### src/rtl/mem_bus_arbiter_if.sv
// Bus bundle between the two memory masters, the arbiter and the memory/IO decode.
// The slave modport is the arbiter's view; the master modport is the masters' and memory side.
interface mem_bus_arbiter_if #(
  parameter int ADDR_W = 12,
  parameter int DATA_W = 4
);
  logic              m0_req;
  logic [ADDR_W-1:0] m0_addr;
  logic [DATA_W-1:0] m0_wdata;
  logic              m0_we;
  logic              m0_gnt;
  logic              m0_rvalid;
  logic              m1_req;
  logic [ADDR_W-1:0] m1_addr;
  logic [DATA_W-1:0] m1_wdata;
  logic              m1_we;
  logic              m1_gnt;
  logic              m1_rvalid;
  logic [ADDR_W-1:0] mem_addr;
  logic [DATA_W-1:0] mem_wdata;
  logic              mem_we;
  logic [DATA_W-1:0] mem_rdata;
  logic [1:0]        owner;

  modport slave (
    input  m0_req, m0_addr, m0_wdata, m0_we,
    input  m1_req, m1_addr, m1_wdata, m1_we,
    input  mem_rdata,
    output m0_gnt, m0_rvalid, m1_gnt, m1_rvalid,
    output mem_addr, mem_wdata, mem_we, owner
  );

  modport master (
    output m0_req, m0_addr, m0_wdata, m0_we,
    output m1_req, m1_addr, m1_wdata, m1_we,
    output mem_rdata,
    input  m0_gnt, m0_rvalid, m1_gnt, m1_rvalid,
    input  mem_addr, mem_wdata, mem_we, owner
  );
endinterface

### src/rtl/mem_bus_arbiter.sv
// Two-master memory bus arbiter with one-cycle turnaround and a burst cap.
// Define ARB_ROUND_ROBIN_EN to break IDLE ties against the last owner; otherwise m0 wins ties.
module mem_bus_arbiter #(
  parameter int ADDR_W    = 12,
  parameter int DATA_W    = 4,
  parameter int MAX_BURST = 8
) (
  input logic              clk,
  input logic              rst_n,
  mem_bus_arbiter_if.slave bus
);

  typedef enum logic [1:0] {
    IDLE = 2'b00,
    OWN0 = 2'b01,
    OWN1 = 2'b10,
    TURN = 2'b11
  } state_t;

  localparam int CNT_W = (MAX_BURST < 1) ? 1 : $clog2(MAX_BURST + 1);
  localparam logic [CNT_W-1:0] CNT_SAT  = CNT_W'(MAX_BURST);
  localparam logic [CNT_W-1:0] CNT_LAST = (MAX_BURST == 0) ? {CNT_W{1'b0}} : CNT_W'(MAX_BURST - 1);
  localparam logic CAP_EN = (MAX_BURST != 0);

  state_t            state_r;
  state_t            state_next_s;
  logic [CNT_W-1:0]  burst_cnt_r;
  logic              last_owner_r;   // 1'b0 = m0, 1'b1 = m1
  logic              m0_rvalid_r;
  logic              m1_rvalid_r;
  logic              cap_hit_s;
  logic              tie_pick_m1_s;

  // IDLE tie-break selection and burst-cap detection
  always_comb begin
`ifdef ARB_ROUND_ROBIN_EN
    tie_pick_m1_s = ~last_owner_r;
`else
    tie_pick_m1_s = 1'b0;
`endif
    cap_hit_s = CAP_EN && (burst_cnt_r == CNT_LAST);
  end

  // Next-state decode
  always_comb begin
    state_next_s = state_r;
    case (state_r)
      IDLE: begin
        if (bus.m0_req && bus.m1_req) begin
          state_next_s = tie_pick_m1_s ? OWN1 : OWN0;
        end else if (bus.m0_req) begin
          state_next_s = OWN0;
        end else if (bus.m1_req) begin
          state_next_s = OWN1;
        end else begin
          state_next_s = IDLE;
        end
      end
      OWN0: begin
        if (!bus.m0_req) begin
          state_next_s = bus.m1_req ? TURN : IDLE;
        end else if (bus.m1_req && cap_hit_s) begin
          state_next_s = TURN;
        end else begin
          state_next_s = OWN0;
        end
      end
      OWN1: begin
        if (!bus.m1_req) begin
          state_next_s = bus.m0_req ? TURN : IDLE;
        end else if (bus.m0_req && cap_hit_s) begin
          state_next_s = TURN;
        end else begin
          state_next_s = OWN1;
        end
      end
      TURN: begin
        // Hand over to the master that did not just own the bus, if it still wants it
        if (last_owner_r) begin
          if (bus.m0_req) begin
            state_next_s = OWN0;
          end else if (bus.m1_req) begin
            state_next_s = OWN1;
          end else begin
            state_next_s = IDLE;
          end
        end else begin
          if (bus.m1_req) begin
            state_next_s = OWN1;
          end else if (bus.m0_req) begin
            state_next_s = OWN0;
          end else begin
            state_next_s = IDLE;
          end
        end
      end
      default: state_next_s = IDLE;
    endcase
  end

  // Bus mux and grant decode from the state register
  always_comb begin
    bus.mem_addr  = {ADDR_W{1'b0}};
    bus.mem_wdata = {DATA_W{1'b0}};
    bus.mem_we    = 1'b0;
    bus.m0_gnt    = 1'b0;
    bus.m1_gnt    = 1'b0;
    bus.owner     = 2'b00;
    case (state_r)
      OWN0: begin
        bus.mem_addr  = bus.m0_addr;
        bus.mem_wdata = bus.m0_wdata;
        bus.mem_we    = bus.m0_we & bus.m0_req;
        bus.m0_gnt    = 1'b1;
        bus.owner     = 2'b01;
      end
      OWN1: begin
        bus.mem_addr  = bus.m1_addr;
        bus.mem_wdata = bus.m1_wdata;
        bus.mem_we    = bus.m1_we & bus.m1_req;
        bus.m1_gnt    = 1'b1;
        bus.owner     = 2'b10;
      end
      IDLE:    bus.owner = 2'b00;
      TURN:    bus.owner = 2'b00;
      default: bus.owner = 2'b00;
    endcase
    bus.m0_rvalid = m0_rvalid_r;
    bus.m1_rvalid = m1_rvalid_r;
  end

  // State, burst counter and last-owner registers
  always_ff @(posedge clk or negedge rst_n) begin
    if (!rst_n) begin
      state_r      <= IDLE;
      burst_cnt_r  <= {CNT_W{1'b0}};
      last_owner_r <= 1'b1;
    end else begin
      state_r <= state_next_s;
      if ((state_next_s == OWN0) && (state_r != OWN0)) begin
        burst_cnt_r  <= {CNT_W{1'b0}};
        last_owner_r <= 1'b0;
      end else if ((state_next_s == OWN1) && (state_r != OWN1)) begin
        burst_cnt_r  <= {CNT_W{1'b0}};
        last_owner_r <= 1'b1;
      end else if (((state_r == OWN0) && bus.m0_req) || ((state_r == OWN1) && bus.m1_req)) begin
        if (burst_cnt_r != CNT_SAT) begin
          burst_cnt_r <= burst_cnt_r + CNT_W'(1);
        end else begin
          burst_cnt_r <= burst_cnt_r;
        end
      end else begin
        burst_cnt_r <= burst_cnt_r;
      end
    end
  end

  // Read-data valid: memory answers one cycle after an owned read
  always_ff @(posedge clk or negedge rst_n) begin
    if (!rst_n) begin
      m0_rvalid_r <= 1'b0;
      m1_rvalid_r <= 1'b0;
    end else begin
      m0_rvalid_r <= (state_r == OWN0) && bus.m0_req && !bus.m0_we;
      m1_rvalid_r <= (state_r == OWN1) && bus.m1_req && !bus.m1_we;
    end
  end

endmodule
### src/flat_wrapper.sv
// flat-port wrapper written by rule: the top's interface ports become plain ports
module mem_bus_arbiter_flat 
#(
  parameter int ADDR_W    = 12,
  parameter int DATA_W    = 4,
  parameter int MAX_BURST = 8
)
  (clk, rst_n, bus_m0_req, bus_m0_addr, bus_m0_wdata, bus_m0_we, bus_m1_req, bus_m1_addr, bus_m1_wdata, bus_m1_we, bus_mem_rdata, bus_m0_gnt, bus_m0_rvalid, bus_m1_gnt, bus_m1_rvalid, bus_mem_addr, bus_mem_wdata, bus_mem_we, bus_owner);
  mem_bus_arbiter_if #(.ADDR_W(ADDR_W), .DATA_W(DATA_W)) bus_i ();
  input logic clk;
  input logic rst_n;
  input wire logic [$bits(bus_i.m0_req)-1:0] bus_m0_req;
  input wire logic [$bits(bus_i.m0_addr)-1:0] bus_m0_addr;
  input wire logic [$bits(bus_i.m0_wdata)-1:0] bus_m0_wdata;
  input wire logic [$bits(bus_i.m0_we)-1:0] bus_m0_we;
  input wire logic [$bits(bus_i.m1_req)-1:0] bus_m1_req;
  input wire logic [$bits(bus_i.m1_addr)-1:0] bus_m1_addr;
  input wire logic [$bits(bus_i.m1_wdata)-1:0] bus_m1_wdata;
  input wire logic [$bits(bus_i.m1_we)-1:0] bus_m1_we;
  input wire logic [$bits(bus_i.mem_rdata)-1:0] bus_mem_rdata;
  output wire logic [$bits(bus_i.m0_gnt)-1:0] bus_m0_gnt;
  output wire logic [$bits(bus_i.m0_rvalid)-1:0] bus_m0_rvalid;
  output wire logic [$bits(bus_i.m1_gnt)-1:0] bus_m1_gnt;
  output wire logic [$bits(bus_i.m1_rvalid)-1:0] bus_m1_rvalid;
  output wire logic [$bits(bus_i.mem_addr)-1:0] bus_mem_addr;
  output wire logic [$bits(bus_i.mem_wdata)-1:0] bus_mem_wdata;
  output wire logic [$bits(bus_i.mem_we)-1:0] bus_mem_we;
  output wire logic [$bits(bus_i.owner)-1:0] bus_owner;
  assign bus_i.m0_req = bus_m0_req;
  assign bus_i.m0_addr = bus_m0_addr;
  assign bus_i.m0_wdata = bus_m0_wdata;
  assign bus_i.m0_we = bus_m0_we;
  assign bus_i.m1_req = bus_m1_req;
  assign bus_i.m1_addr = bus_m1_addr;
  assign bus_i.m1_wdata = bus_m1_wdata;
  assign bus_i.m1_we = bus_m1_we;
  assign bus_i.mem_rdata = bus_mem_rdata;
  assign bus_m0_gnt = bus_i.m0_gnt;
  assign bus_m0_rvalid = bus_i.m0_rvalid;
  assign bus_m1_gnt = bus_i.m1_gnt;
  assign bus_m1_rvalid = bus_i.m1_rvalid;
  assign bus_mem_addr = bus_i.mem_addr;
  assign bus_mem_wdata = bus_i.mem_wdata;
  assign bus_mem_we = bus_i.mem_we;
  assign bus_owner = bus_i.owner;
  mem_bus_arbiter #(.ADDR_W(ADDR_W), .DATA_W(DATA_W), .MAX_BURST(MAX_BURST)) u_core (.clk(clk), .rst_n(rst_n), .bus(bus_i));
endmodule
### config.mk
export PLATFORM = ihp-sg13g2
export DESIGN_NAME = mem_bus_arbiter_flat
export DESIGN_NICKNAME = d
export VERILOG_FILES = /design/src/rtl/mem_bus_arbiter_if.sv /design/src/rtl/mem_bus_arbiter.sv /design/src/flat_wrapper.sv
export SDC_FILE = /design/constraint.sdc
export NUM_CORES = 1
export LEC_CHECK = 0
export BUFFER_PORTS_ARGS = -buffer_cell sg13g2_buf_4
export CAP_MARGIN = 20
export CORE_AREA = 24 24 87 90
export DETAILED_ROUTE_END_ITERATION = 12
export DIE_AREA = 0 0 111 114
export GPL_TIMING_DRIVEN = 0
export PLACE_DENSITY = 0.7
export SYNTH_ARGS = -nofsm -noshare
export SYNTH_HDL_FRONTEND = slang
export SYNTH_SLANG_ARGS = --single-unit
### constraint.sdc
create_clock -name clk -period 2.1 [get_ports clk]
set_clock_uncertainty 0.1 [all_clocks]
set_input_delay 0.42 -clock clk [delete_from_list [all_inputs] [get_ports clk]]
set_output_delay 0.42 -clock clk [all_outputs]
set_load 0.01 [all_outputs]
* After elaboration in Yosys (flattened, before gate mapping)
Index checks and enable logic that the tools add are counted.
** Cells by class
- Bitwise logic cells :: 2
- Eq/ne operators :: 9
- Muxes and demuxes :: 25
- $add $sub $neg :: 1
- Reduce and logical (&&, ||, !) cells :: 18
** Operator list (number)
- one-hot mux 12 bit (2 select lines) :: 1
- two-way mux 2 bit :: 10
- two-way mux 4 bit :: 4
- logical AND 1 bit :: 9
- one-hot mux 2 bit (4 select lines) :: 1
- one-hot mux 4 bit (2 select lines) :: 1
- equality test 2 bit (second input constant) :: 3
- two-way mux 1 bit :: 6
- one-hot mux 2 bit (3 select lines) :: 1
- nonzero test 3 bit :: 2
- adder 4 x 1 -> 4 bit (second input constant) :: 1
- equality test 2 x 1 -> 1 bit (second input constant) :: 2
- equality test 4 x 3 -> 1 bit (second input constant) :: 1
- != test 4 bit (second input constant) :: 1
- AND 1 bit :: 2
- zero test 1 bit :: 2
- zero test 2 bit :: 1
- != test 2 x 1 -> 1 bit (second input constant) :: 1
- != test 2 bit (second input constant) :: 1
- one-hot mux 1 bit (2 select lines) :: 1
- AND reduction 2 bit :: 1
- nonzero test 2 bit :: 1
- OR reduction 2 bit :: 1
- logical OR 1 bit :: 1
** Word-level totals
- Word-level logic and storage cells :: 60
- Output and inout port bits :: 23
- Input bits :: 42
- Register bits :: 9

* Longest topological paths before layout
Gate-level depths: netlist of the first run.
- Depth in word-level cells :: 9
- Mapped depth :: 6
- Mapped depth without buffers :: 4

* Worst setup path before layout of the first run
OpenSTA, ideal clock, no wires.
- Kind :: input to output
- Start point :: input port bus_m1_req
- End point :: output port bus_mem_we
- Stages on the path :: 3
- Slack :: 0.790 ns
- Arrival :: 0.790 ns
- Path buffers :: 1
- Required time :: 1.580 ns
- Cells stage by stage :: buf_1 nand3_1 o21ai_1
** Between the ends
- Word-level cells in the longest chain between the ends :: 2
** RTL lines
- from (decl) :: line flat_wrapper.sv:16 : input wire logic [$bits(bus_i.m1_req)-1:0] bus_m1_req;
- AND 1 bit :: line mem_bus_arbiter.sv:120 : bus.mem_we = bus.m1_we & bus.m1_req;
- one-hot mux 1 bit (2 select lines) :: line mem_bus_arbiter.sv:109 : case (state_r)
- to (decl) :: line flat_wrapper.sv:27 : output wire logic [$bits(bus_i.mem_we)-1:0] bus_mem_we;
No other way between the ends.

* Worst setup path after layout of the first run
- Start point :: register u_core.state_r[1]
- End point :: output port bus_mem_wdata[1]
** Between the ends
- Word-level cells in the longest chain between the ends :: 2
- Elaborated cells between the ends (all ways) :: 3
- Classes of those cells :: eq/ne: 2; mux: 1
** RTL lines
- from (decl) :: line mem_bus_arbiter.sv:25 : state_t state_r;
- from (signal assigned) :: line mem_bus_arbiter.sv:139 : state_r <= state_next_s;
- equality test 2 bit or equality test 2 x 1 -> 1 bit (tied branches) :: line mem_bus_arbiter.sv:109
- one-hot mux 4 bit (2 select lines) * :: line mem_bus_arbiter.sv:109
- to (decl) :: line flat_wrapper.sv:26 : output wire logic [$bits(bus_i.mem_wdata)-1:0] bus_mem_wdata;
Every way passes the cells marked *; elsewhere a longest branch is shown, timed or not.

==> results of run 1 <==
state kept, by name (all words and copies together) (netlist names):
name	cells
u_core.bus.m1_rvalid	1
u_core.state_r	2
u_core.last_owner_r	1
u_core.burst_cnt_r	4
u_core.bus.m0_rvalid	1
placed cells by master (no fill, tap or decap):
cell	Yosys	final
and2_1	1	1
a221oi_1	1	1
dfrbpq_1	9	9
a21oi_2	1	1
nand2b_1	1	1
nand2_1	2	2
buf_2	1	4
buf_16	1	1
inv_1	23	24
inv_4	2	2
nand4_1	1	1
nor3_1	8	8
o21ai_1	11	11
a22oi_1	18	18
and3_1	1	1
buf_1	3	10
nand2b_2	2	2
nand3b_1	2	2
nor2_1	2	2
nand3_1	3	3
a21oi_1	9	9
buf_4	0	60
buf_8	3	3
area by class of cell:
| type | instances | area share [%] |
|---|---|---|
| buffer | 8 | 6.33 |
| sequential | 9 | 19.0 |
| multi-input combinational | 63 | 27.2 |
| clock inverter | 1 | 0.235 |
| timing repair buffer | 67 | 39.7 |
| inverter | 25 | 6.33 |
| clock buffer | 3 | 1.17 |
critical path, stage by stage, from the launching register on:
cell and delay [ns]:
dfrbpq_1 0.21, buf_16 0.08, buf_1 0.13, nand2b_2 0.22
inv_4 0.09, buf_8 0.09, buf_1 0.16, a22oi_1 0.11
inv_1 0.05, buf_4 0.09
through the flow:
stage               instance area (sq um)  utilization, %  hold slack [ns]  instances  power [W]
CTS                                  2320            61.0            0.233        176   0.000793
global route                         2320            61.0            0.254        176   0.000837
global placement                     2240            58.8            0.203        165   0.000706
detailed placement                   2290            60.2            0.217        172   0.000725
floorplan                            1370               -            0.182        105   0.000530
finish                               2320            61.0            0.231        176   0.000787
where the power goes:
part           switching (W)  total (W)  internal, W
Combinational       0.000174   0.000390     0.000216
Sequential         0.0000316   0.000328     0.000297
Clock              0.0000386  0.0000685    0.0000299
Total               0.000244   0.000787     0.000542
per-layer routing:
| layer | routed length (microns) | vias up | global-route usage, % |
|---|---|---|---|
| Metal1 | - | 511 | - |
| Metal2 | 2650 | 423 | 13.6 |
| Metal3 | 2040 | 16 | 8.41 |
| Metal4 | 32 | 0 | 0 |
| Metal5 | 0 | - | 0 |
how the worst max path moves through the flow:
stage	start	endpoint	slack (ns)	cells after the start
after global routing	u_core.state_r[1]	bus_mem_addr[9]	0.07	9
after global placement	bus_m1_req	bus_mem_we	0.58	5
after CTS	u_core.state_r[1]	bus_mem_wdata[1]	0.17	9
final	u_core.state_r[1]	bus_mem_wdata[1]	0.18	9
after floorplan	bus_m1_req	bus_mem_we	0.79	3
after detailed placement	u_core.state_r[1]	bus_mem_addr[7]	0.36	9
logic make-up after synthesis:
logic type | Yosys count
AO/OA/AOI/OAI | 40
buffers and inverters | 33
AND/OR/NAND/NOR | 23
flip-flops | 9
==> impl_summary.log, run 1 <==
[metrics] result of the run: completed
[metrics] die outline width: 111 microns
[metrics] number of buffers inserted during clock tree synthesis: 3
[metrics] CORE AREA: 3800 sq um
[metrics] Setup WS post-layout: 0.183 ns
[metrics] count of endpoints failing hold in the final timing report: 0
[metrics] Hold Startpoint: u_core.burst_cnt_r[2]
[metrics] Clock transition at path regs: 0.06 ns
[metrics] DRC Markers: 0
[metrics] number of sinks driven by the clock tree: 9
[metrics] worst hold path type: register to register
[metrics] CP Class: register to output port
[metrics] number of maximum-capacitance violations: 0
[metrics] wire length after detailed routing: 4720 microns
[metrics] total I/O pin count: 65
[metrics] maximum root-to-sink buffer count: 2
[metrics] global-route wire length before repair: 7110 microns
[metrics] relative slew slack: 90.5%
[metrics] worst slack after detailed placement: 0.363 ns
[metrics] count of final max-slew check failures: 0
[metrics] postcts setup bufs: 0
[metrics] complex-gate fraction of the synthesized area: 29.7%
[metrics] synth cell count leaders: inv_1, a22oi_1, o21ai_1
[metrics] layout filler cell count: 221
[metrics] antenna diode instance count: 0
[metrics] worst vdd rail ir drop: 0.00212 V
[metrics] number of antenna violations at the first check in global routing: 0
[metrics] HPWL after detailed placement: 4210 microns
[metrics] instance count along the most critical hold path: 1
[metrics] total vias in the final route: 950
[metrics] data required time of the worst path: 1.58 ns
[metrics] final sum of negative setup slack: 0 ns
[metrics] pins over their fanout limit: 0
[metrics] leakage: 112 nW
[metrics] Layout Nets: 219
[metrics] hold buffer count at cts: 0
[metrics] Critical R2R Capture: u_core.burst_cnt_r[2]
[metrics] post-detailed-route count of antenna-violating nets: 0
[metrics] Area Growth Syn to Fin: 69.9%
[metrics] post-cts sizing count: 0
[metrics] commonest register cell after synthesis: dfrbpq_1
[metrics] endpoint kind of the worst setup timing path: output port
[metrics] count of standard-cell rows: 16
[metrics] setup violators final: 0
[metrics] clock latency of the later-clocked register in the worst-skew pair: 0.16 ns
[metrics] flip-flop and latch area: 441 sq um
[metrics] vias in the first global route: 1004
[metrics] total of buffers placed on input and output ports: 60
[metrics] Worst Hold End: u_core.burst_cnt_r[2]
[metrics] arrival time of the worst setup path: 1.40 ns
[metrics] achievable frequency: 0.522 GHz
[metrics] H-tree levels: 1
[metrics] biggest area consumer among synthesized cells: dfrbpq_1
[metrics] First-pass DRT Iterations: 4
[metrics] total power divided by cell area: 339 nW/um^2
[metrics] pin count of the biggest net entering global routing: 9
[metrics] Worst R2R Setup Slack: 0.91 ns
[metrics] post-synthesis sequential element count: 9
[metrics] sequential fraction of the synthesis area: 32.3%
[metrics] element type at the critical path start: register
[metrics] global placement routability congestion: 0.578
[metrics] CTS tree: built
[metrics] share of synthesized cell area in and, or, nand and nor gates: 16.5%
[metrics] post-route fraction of the period consumed by the critical path: 91.3%
[metrics] average cell area after synthesis: 13.0 sq um
[metrics] Chip Height: 114 microns
[metrics] dominant combinational cell family by area after synthesis: compound AO/OA/AOI/OAI gates
[metrics] cell area after technology mapping: 1370 sq um
[metrics] area enclosed by the die boundary: 12700 sq um
[metrics] Initial Util: 35.9%
[metrics] most common cell in the netlist: inv_1
[metrics] share of post-route cells with drive strength above 1: 41.5%
[metrics] count of cell types in the netlist: 22
[metrics] violation count after the first detailed-route iteration: 49
[metrics] gr ovfl total: 0
[metrics] min cycle time layout: 1.92 ns
[metrics] master cell of the clock root buffer: buf_2
[metrics] Well-Tap Cells: 0
[metrics] GRT Overall Usage: 5.32%
[metrics] average wire length per cell after detail routing: 26.8 microns
[metrics] multiplexer share of the synthesized area: 0%
[metrics] number of cell instances on the worst register-to-register path: 6
[metrics] launch point of the worst reg-to-reg path: u_core.state_r[1]
[metrics] worst slew pin tran: 0.238 ns
[metrics] portion of synthesized cell area occupied by the leading cell type: 32.3%
[metrics] CP max FO: 8
[metrics] Warnings, synthesis: 1
[metrics] area of combinational cells with multiple inputs: 631 sq um
[metrics] Net Count, Synth: 147
[metrics] RSZ-0062 raised after global routing: false
[metrics] routed via count divided by cell count: 5.40
[metrics] post-synthesis xor/xnor area fraction: 0%
[metrics] synthesized instance count: 105
[metrics] top cells by area in the synthesized netlist: dfrbpq_1, a22oi_1, inv_1, o21ai_1, a21oi_1
Note: power is estimated with default switching activity, not from simulation.
==> run 2: changes to the inputs <==
--- a/config.mk
+++ b/config.mk
@@ -5,13 +5,13 @@
 export SDC_FILE = /design/constraint.sdc
 export NUM_CORES = 1
 export LEC_CHECK = 0
+export ABC_AREA = 1
 export BUFFER_PORTS_ARGS = -buffer_cell sg13g2_buf_4
-export CAP_MARGIN = 20
 export CORE_AREA = 24 24 87 90
 export DETAILED_ROUTE_END_ITERATION = 12
 export DIE_AREA = 0 0 111 114
 export GPL_TIMING_DRIVEN = 0
-export PLACE_DENSITY = 0.7
+export PLACE_DENSITY = 0.68
 export SYNTH_ARGS = -nofsm -noshare
 export SYNTH_HDL_FRONTEND = slang
 export SYNTH_SLANG_ARGS = --single-unit
==> impl_summary.log, run 2 <==
[metrics] worst vdd rail ir drop: 0.00483 V (+130%)
[metrics] Clock transition at path regs: 0.05 ns (about the same)
[metrics] family with the most delay on the worst path: buffers and inverters
[metrics] Setup WS post-layout: 0.295 ns (+0.111 ns)
[metrics] Largest register FFs: 4 (unchanged)
[metrics] Hold Startpoint: u_core.last_owner_r
[metrics] Warnings, synthesis: 1 (unchanged)
[metrics] CORE AREA: 3800 sq um (unchanged)
[metrics] number of cell instances on the worst register-to-register path: 10 (+4)
[metrics] cell area after technology mapping: 1290 sq um (-5.4%)
[metrics] largest registers: u_core.burst_cnt_r x4, u_core.state_r x2
[metrics] area of combinational cells with multiple inputs: 664 sq um (+5.2%)
[metrics] most common cell in the netlist: nand2_1
[metrics] commonest register cell after synthesis: dfrbpq_1
[metrics] global-route wire length before repair: 6800 microns (-4.4%)
[metrics] layout filler cell count: 231 (+4.5%)
[metrics] synth cell count leaders: nand2_1, inv_1, o21ai_1
[metrics] GRT Overall Usage: 5.05% (-0.28 points)
[metrics] area enclosed by the die boundary: 12700 sq um (unchanged)
[metrics] most common cell type on the critical path: buf_1
[metrics] RSZ-0062 raised after global routing: false
[metrics] post-route fraction of the period consumed by the critical path: 86.0% (-5.3 points)
[metrics] arrival time of the worst setup path: 1.29 ns (-0.11 ns)
[metrics] data required time of the worst path: 1.58 ns (about the same)
[metrics] count of cell types in the netlist: 18 (-18%)
[metrics] Area Growth Syn to Fin: 72.2%
[metrics] Initial Util: 34.0% (-2.0 points)
[metrics] flip-flop and latch area: 441 sq um (unchanged)
[metrics] H-tree levels: 1 (unchanged)
[metrics] CTS tree: built
[metrics] total vias in the final route: 888 (-6.5%)
[metrics] total I/O pin count: 65 (unchanged)
[metrics] portion of synthesized cell area occupied by the leading cell type: 34.1% (+1.8 points)
[metrics] largest register by flop count: u_core.burst_cnt_r
[metrics] setup violators final: 0 (unchanged)
[metrics] biggest area consumer among synthesized cells: dfrbpq_1
[metrics] average cell area after synthesis: 10.9 sq um (-17%)
[metrics] commonest cells after routing, fill and taps aside: buf_4, nand2_1, inv_1
[metrics] Critical Path, Cell by Cell: inv_2 > nor2_2 > buf_1 > buf_1 > buf_1 > nand2_1 > o21ai_1 > buf_4
[metrics] synthesized instance count: 119 (+13%)
[metrics] endpoint kind of the worst setup timing path: output port
[metrics] post-synthesis sequential element count: 9 (unchanged)
[metrics] Post-Place Cells: 183 (+6.4%)
[metrics] result of the run: completed
[metrics] violation count after the first detailed-route iteration: 36 (-27%)
[metrics] master cell of the clock root buffer: buf_2
[metrics] number of antenna violations at the first check in global routing: 0 (unchanged)
[metrics] number of buffers inserted during clock tree synthesis: 3 (unchanged)
[metrics] postcts setup bufs: 0 (unchanged)
[metrics] routed via count divided by cell count: 4.75 (-12%)
[metrics] number of sinks driven by the clock tree: 9 (unchanged)
[metrics] Layout Nets: 230 (+5.0%)
[metrics] vias in the first global route: 976 (-2.8%)
[metrics] count of endpoints failing hold in the final timing report: 0 (unchanged)
[metrics] Well-Tap Cells: 0 (unchanged)
[metrics] die outline width: 111 microns (unchanged)
[metrics] Non-Filler Instances: 187 (+6.3%)
[metrics] maximum root-to-sink buffer count: 2 (unchanged)
[metrics] element type at the critical path start: register
[metrics] wire length after detailed routing: 4410 microns (-6.6%)
[metrics] top cells by area in the synthesized netlist: dfrbpq_1, nand2_1, o21ai_1, inv_1, nor2_1
[metrics] total chip power: 0.000864 W (+9.8%)
[metrics] First-pass DRT Iterations: 4 (unchanged)
[metrics] min cycle time layout: 1.81 ns (-0.111 ns)
[metrics] worst slack after detailed placement: 0.461 ns (+0.0976 ns)
[metrics] sum of Metal3 wire segment lengths after detailed routing: 1270 microns (-38%)
[metrics] launch point of the worst reg-to-reg path: u_core.state_r[0]
[metrics] CP max FO: 8 (unchanged)
[metrics] sequential fraction of the synthesis area: 34.1% (+1.8 points)
[metrics] relative slew slack: 91.4% (+0.83 points)
[metrics] final sum of negative setup slack: 0 ns (unchanged)
[metrics] average wire length per cell after detail routing: 23.6 microns (-12%)
[metrics] worst path buffer plus inverter count: 5 (-2)
[metrics] commonest non-fill, non-tap cell in the layout: buf_4
[metrics] Chip Height: 114 microns (unchanged)
[metrics] DRC Markers: 0 (unchanged)
[metrics] pins over their fanout limit: 0 (unchanged)
[metrics] CP Class: register to output port
[metrics] share of post-route cells with drive strength above 1: 37.4% (-4.0 points)
[metrics] count of final max-slew check failures: 0 (unchanged)
[metrics] Worst Hold End: u_core.last_owner_r
[metrics] clock latency of the later-clocked register in the worst-skew pair: 0.15 ns (about the same)
[metrics] post-detailed-route count of antenna-violating nets: 0 (unchanged)
[metrics] global placement routability congestion: 0.531 (-8.1%)
[metrics] Net Count, Synth: 161 (+9.5%)
[metrics] HPWL after detailed placement: 3990 microns (-5.3%)
[metrics] leakage: 114 nW (+1.7%)
[metrics] antenna diode instance count: 0 (unchanged)
[metrics] gr ovfl total: 0 (unchanged)
[metrics] Metal2 Wirelength: 3120 microns (+18%)
[metrics] max incr delay on CP: 0.23 ns (about the same)
[metrics] worst slew pin tran: 0.217 ns (-0.0208 ns)
[metrics] count of standard-cell rows: 16 (unchanged)
[metrics] hold buffer count at cts: 0 (unchanged)
[metrics] master of the slowest instance on the critical path: dfrbpq_1
[metrics] achievable frequency: 0.554 GHz (+6.2%)
[metrics] instance count along the most critical hold path: 2 (+1)
[metrics] Critical R2R Capture: u_core.burst_cnt_r[2]
[metrics] worst hold path type: register to register
[metrics] total of buffers placed on input and output ports: 60 (unchanged)
[metrics] number of maximum-capacitance violations: 0 (unchanged)
[metrics] Final Util: 58.5% (-2.5 points)
[metrics] total power divided by cell area: 388 nW/um^2 (+15%)
[metrics] post-cts sizing count: 0 (unchanged)
[metrics] pin count of the biggest net entering global routing: 9 (unchanged)
[metrics] Worst R2R Setup Slack: 0.88 ns (-0.03 ns)
[metrics] wire length on Metal4: 20 microns (-38%)
## run 2: cell types whose count changed in the layout (fill, tap and decap cells not counted), moves of 3 or more
cell	before	now
inv_1	24	27
a22oi_1	18	0
nor2_1	2	10
buf_8	3	0
nand3_1	3	6
o21ai_1	11	19
a21oi_1	9	1
buf_1	10	7
nor3_1	8	0
nand2_1	2	30
## run 2: how the worst max path moves through the flow
| stage | start | endpoint | slack (ns) | depth (start not counted) |
|---|---|---|---|---|
| 3_5_place_dp | u_core.state_r[0] | bus_mem_wdata[1] | 0.46 | 8 |
| 6_report | u_core.state_r[0] | bus_mem_wdata[1] | 0.29 | 8 |
| 5_1_grt | u_core.state_r[0] | bus_mem_wdata[2] | 0.13 | 8 |
| 4_1_cts | u_core.state_r[0] | bus_mem_wdata[1] | 0.27 | 8 |
| 2_1_floorplan | u_core.state_r[1] | bus_mem_addr[10] | 0.77 | 5 |
| 3_3_place_gp | u_core.state_r[1] | bus_mem_addr[7] | 0.63 | 6 |
## run 2: kinds of logic (layout without fill, tap and decap cells)
logic type,after synthesis,in the layout,share of synthesized area (%)
buffers and inverters,32,100,14.5
xor gates and xnor gates,3,3,3.37
AOI/OAI and AO/OA,20,20,14.0
DFF,9,9,34.1
and+or+nand+nor,55,55,34.0
## run 2: layout make-up
class	instances	area share, %
inverters	28	7.01
repair buffers	64	40.5
multi-input cells	78	29.9
plain buffers	4	1.39
clock inverters	1	0.245
clock buffers	3	1.22
flip-flops and latches	9	19.8
## run 2: worst min-delay path: cells and delay by family (launching register included)
family	cells	cell delay [ns]
simple gates	2	0.09
flops	1	0.20
## run 2: through the flow
| step | hold slack, ns | area, sq um |
|---|---|---|
| floorplan | 0.176 | 1290 |
| global placement | 0.201 | 2160 |
| detailed placement | 0.212 | 2190 |
| CTS | 0.230 | 2220 |
| global route | 0.248 | 2220 |
| finish | 0.224 | 2220 |
## run 2: per-layer routing
metal / share of wire, % / GRT usage [%]
Metal3: 29 / 5.83
Metal4: 0.45 / 0
Metal5: 0 / 0
Metal2: 71 / 15.8
## run 2: power breakdown
group | switching [W] | internal (W) | total, W
sequential | 0.0000263 | 0.000295 | 0.000322
clock | 0.0000342 | 0.0000297 | 0.0000640
combinational | 0.000239 | 0.000239 | 0.000478
total | 0.000300 | 0.000564 | 0.000864
==> run 3: changes to the inputs <==
--- a/config.mk
+++ b/config.mk
@@ -6,7 +6,7 @@
 export NUM_CORES = 1
 export LEC_CHECK = 0
 export ABC_AREA = 1
-export BUFFER_PORTS_ARGS = -buffer_cell sg13g2_buf_4
+export BUFFER_PORTS_ARGS = -buffer_cell sg13g2_buf_2
 export CORE_AREA = 24 24 87 90
 export DETAILED_ROUTE_END_ITERATION = 12
 export DIE_AREA = 0 0 111 114
==> constraint.sdc (replaced) <==
create_clock -name clk -period 2.2 [get_ports clk]
set_clock_uncertainty 0.1 [all_clocks]
set_input_delay 0.44 -clock clk [delete_from_list [all_inputs] [get_ports clk]]
set_output_delay 0.44 -clock clk [all_outputs]
set_load 0.01 [all_outputs]
==> impl_summary.log, run 3 (synthesis results as in run 2) <==
[metrics] Largest register FFs: 4 (unchanged)
[metrics] Setup WS post-layout: 0.428 ns (+0.133 ns)
[metrics] pins over their fanout limit: 0 (unchanged)
[metrics] gr ovfl total: 0 (unchanged)
[metrics] result of the run: completed
[metrics] CP Class: register to output port
[metrics] final sum of negative setup slack: 0 ns (unchanged)
[metrics] total vias in the final route: 852 (-4.1%)
[metrics] relative slew slack: 90.9% (-0.49 points)
[metrics] commonest non-fill, non-tap cell in the layout: buf_2
[metrics] Chip Height: 114 microns (unchanged)
[metrics] number of maximum-capacitance violations: 0 (unchanged)
[metrics] CTS tree: built
[metrics] worst hold path type: register to register
[metrics] Area Growth Syn to Fin: 46.9%
[metrics] hold buffer count at cts: 0 (unchanged)
[metrics] pin count of the biggest net entering global routing: 9 (unchanged)
[metrics] master of the slowest instance on the critical path: dfrbpq_1
[metrics] layout filler cell count: 258 (+12%)
[metrics] Initial Util: 34.0% (unchanged)
[metrics] postcts setup bufs: 0 (unchanged)
[metrics] maximum root-to-sink buffer count: 2 (unchanged)
[metrics] number of cell instances on the worst register-to-register path: 10 (unchanged)
[metrics] global placement routability congestion: 0.571 (+7.5%)
[metrics] Well-Tap Cells: 0 (unchanged)
[metrics] die outline width: 111 microns (unchanged)
[metrics] worst path buffer plus inverter count: 5 (unchanged)
[metrics] Critical Path, Cell by Cell: inv_2 > nor2_2 > buf_1 > buf_1 > buf_1 > nand2_1 > o21ai_1 > buf_2
[metrics] clock latency of the later-clocked register in the worst-skew pair: 0.15 ns (about the same)
[metrics] family with the most delay on the worst path: buffers and inverters
[metrics] max incr delay on CP: 0.22 ns (about the same)
[metrics] DRC Markers: 0 (unchanged)
[metrics] worst vdd rail ir drop: 0.00586 V (+21%)
[metrics] share of post-route cells with drive strength above 1: 37.4% (unchanged)
[metrics] CORE AREA: 3800 sq um (unchanged)
[metrics] element type at the critical path start: register
[metrics] global-route wire length before repair: 6350 microns (-6.6%)
[metrics] post-cts sizing count: 0 (unchanged)
[metrics] post-detailed-route count of antenna-violating nets: 0 (unchanged)
[metrics] launch point of the worst reg-to-reg path: u_core.state_r[0]
[metrics] largest register by flop count: u_core.burst_cnt_r
[metrics] most common cell type on the critical path: buf_1
[metrics] wire length after detailed routing: 4210 microns (-4.5%)
[metrics] number of sinks driven by the clock tree: 9 (unchanged)
[metrics] master cell of the clock root buffer: buf_2
[metrics] count of final max-slew check failures: 0 (unchanged)
[metrics] total of buffers placed on input and output ports: 60 (unchanged)
[metrics] endpoint kind of the worst setup timing path: output port
[metrics] First-pass DRT Iterations: 4 (unchanged)
[metrics] post-route fraction of the period consumed by the critical path: 80.6%
[metrics] antenna diode instance count: 0 (unchanged)
[metrics] routed via count divided by cell count: 4.56 (-4.1%)
[metrics] vias in the first global route: 868 (-11%)
[metrics] data required time of the worst path: 1.66 ns (+0.08 ns)
[metrics] RSZ-0062 raised after global routing: false
[metrics] count of endpoints failing hold in the final timing report: 0 (unchanged)
[metrics] CP max FO: 8 (unchanged)
[metrics] largest registers: u_core.burst_cnt_r x4, u_core.state_r x2
[metrics] Worst Hold End: u_core.last_owner_r
[metrics] HPWL after detailed placement: 3720 microns (-6.6%)
[metrics] H-tree levels: 1 (unchanged)
[metrics] worst slew pin tran: 0.229 ns (+0.0122 ns)
[metrics] Critical R2R Capture: u_core.burst_cnt_r[2]
[metrics] count of standard-cell rows: 16 (unchanged)
[metrics] violation count after the first detailed-route iteration: 57 (+58%)
[metrics] number of antenna violations at the first check in global routing: 0 (unchanged)
[metrics] arrival time of the worst setup path: 1.23 ns (-0.06 ns)
[metrics] leakage: 126 nW (+11%)
[metrics] Layout Nets: 230 (unchanged)
[metrics] worst slack after detailed placement: 0.590 ns (+0.129 ns)
[metrics] Worst R2R Setup Slack: 0.99 ns (+0.11 ns)
[metrics] GRT Overall Usage: 4.59% (-0.45 points)
[metrics] instance count along the most critical hold path: 2 (unchanged)
[metrics] commonest cells after routing, fill and taps aside: buf_2, nand2_1, inv_1
[metrics] average wire length per cell after detail routing: 22.5 microns (-4.5%)
[metrics] total I/O pin count: 65 (unchanged)
[metrics] number of buffers inserted during clock tree synthesis: 3 (unchanged)
[metrics] total power divided by cell area: 394 nW/um^2 (+1.5%)
[metrics] setup violators final: 0 (unchanged)
[metrics] Clock transition at path regs: 0.06 ns (about the same)
[metrics] min cycle time layout: 1.77 ns
[metrics] achievable frequency: 0.564 GHz
[metrics] Hold Startpoint: u_core.last_owner_r
[metrics] area enclosed by the die boundary: 12700 sq um (unchanged)
run 3: changes by cell type in the layout (fill, tap and decap cells not counted):
cell	delta
buf_4	-60
buf_2	+60
run 3: layer usage:
metal   global-route usage [%]  routed length [microns]  vias to the layer above  share of wire, %
Metal1                       -                        -                      500                 -
Metal2                    15.1                     3040                      347                72
Metal3                    4.75                     1150                        5                27
Metal4                       0                       12                        0              0.29
Metal5                       0                        0                        -                 0
run 3: worst max-delay path by stage:
stage / from / to / cells past startpoint
after CTS: u_core.state_r[1] / bus_mem_addr[10] / 7
after detailed placement: u_core.state_r[1] / bus_mem_addr[10] / 7
after floorplan: u_core.state_r[1] / bus_mem_addr[10] / 5
after global placement: bus_m1_req / bus_mem_we / 6
final: u_core.state_r[0] / bus_mem_addr[10] / 8
after global routing: u_core.state_r[1] / bus_mem_wdata[1] / 7
run 3: area by class of cell:
cell class	count	area (sq um)	area share, %
multi-input cells	78	664	35.0
inverters	28	156	8.22
flip-flops and latches	9	441	23.2
clock buffers	3	27.2	1.43
clock inverters	1	5.44	0.287
plain buffers	4	30.8	1.63
repair buffers	64	573	30.2
run 3: per-stage QoR:
stage | cells | total power, W | cell area (sq um) | hold WS, ns | util, %
2_1_floorplan | 119 | 0.000510 | 1290 | 0.176 | -
3_3_place_gp | 179 | 0.000671 | 1840 | 0.196 | 48.3
3_5_place_dp | 183 | 0.000690 | 1870 | 0.197 | 49.0
4_1_cts | 187 | 0.000753 | 1900 | 0.214 | 49.9
5_1_grt | 187 | 0.000803 | 1900 | 0.241 | 49.9
6_report | 187 | 0.000748 | 1900 | 0.214 | 49.9
run 3: worst reg2reg max path: stages, from the launching register on:
cell and delay, ns:
dfrbpq_1 0.21, inv_2 0.04, nor2_2 0.04, buf_1 0.15, inv_2 0.05, nand2_1 0.05
nor2b_1 0.09, a21oi_1 0.13, nand2_2 0.07, nand2_2 0.08, nor2_1 0.08
run 3: where the power goes:
group          internal, W  switching, W  total [W]
Sequential        0.000282     0.0000243   0.000306
Clock            0.0000284     0.0000327  0.0000612
Combinational     0.000159      0.000222   0.000381
Total             0.000469      0.000279   0.000748
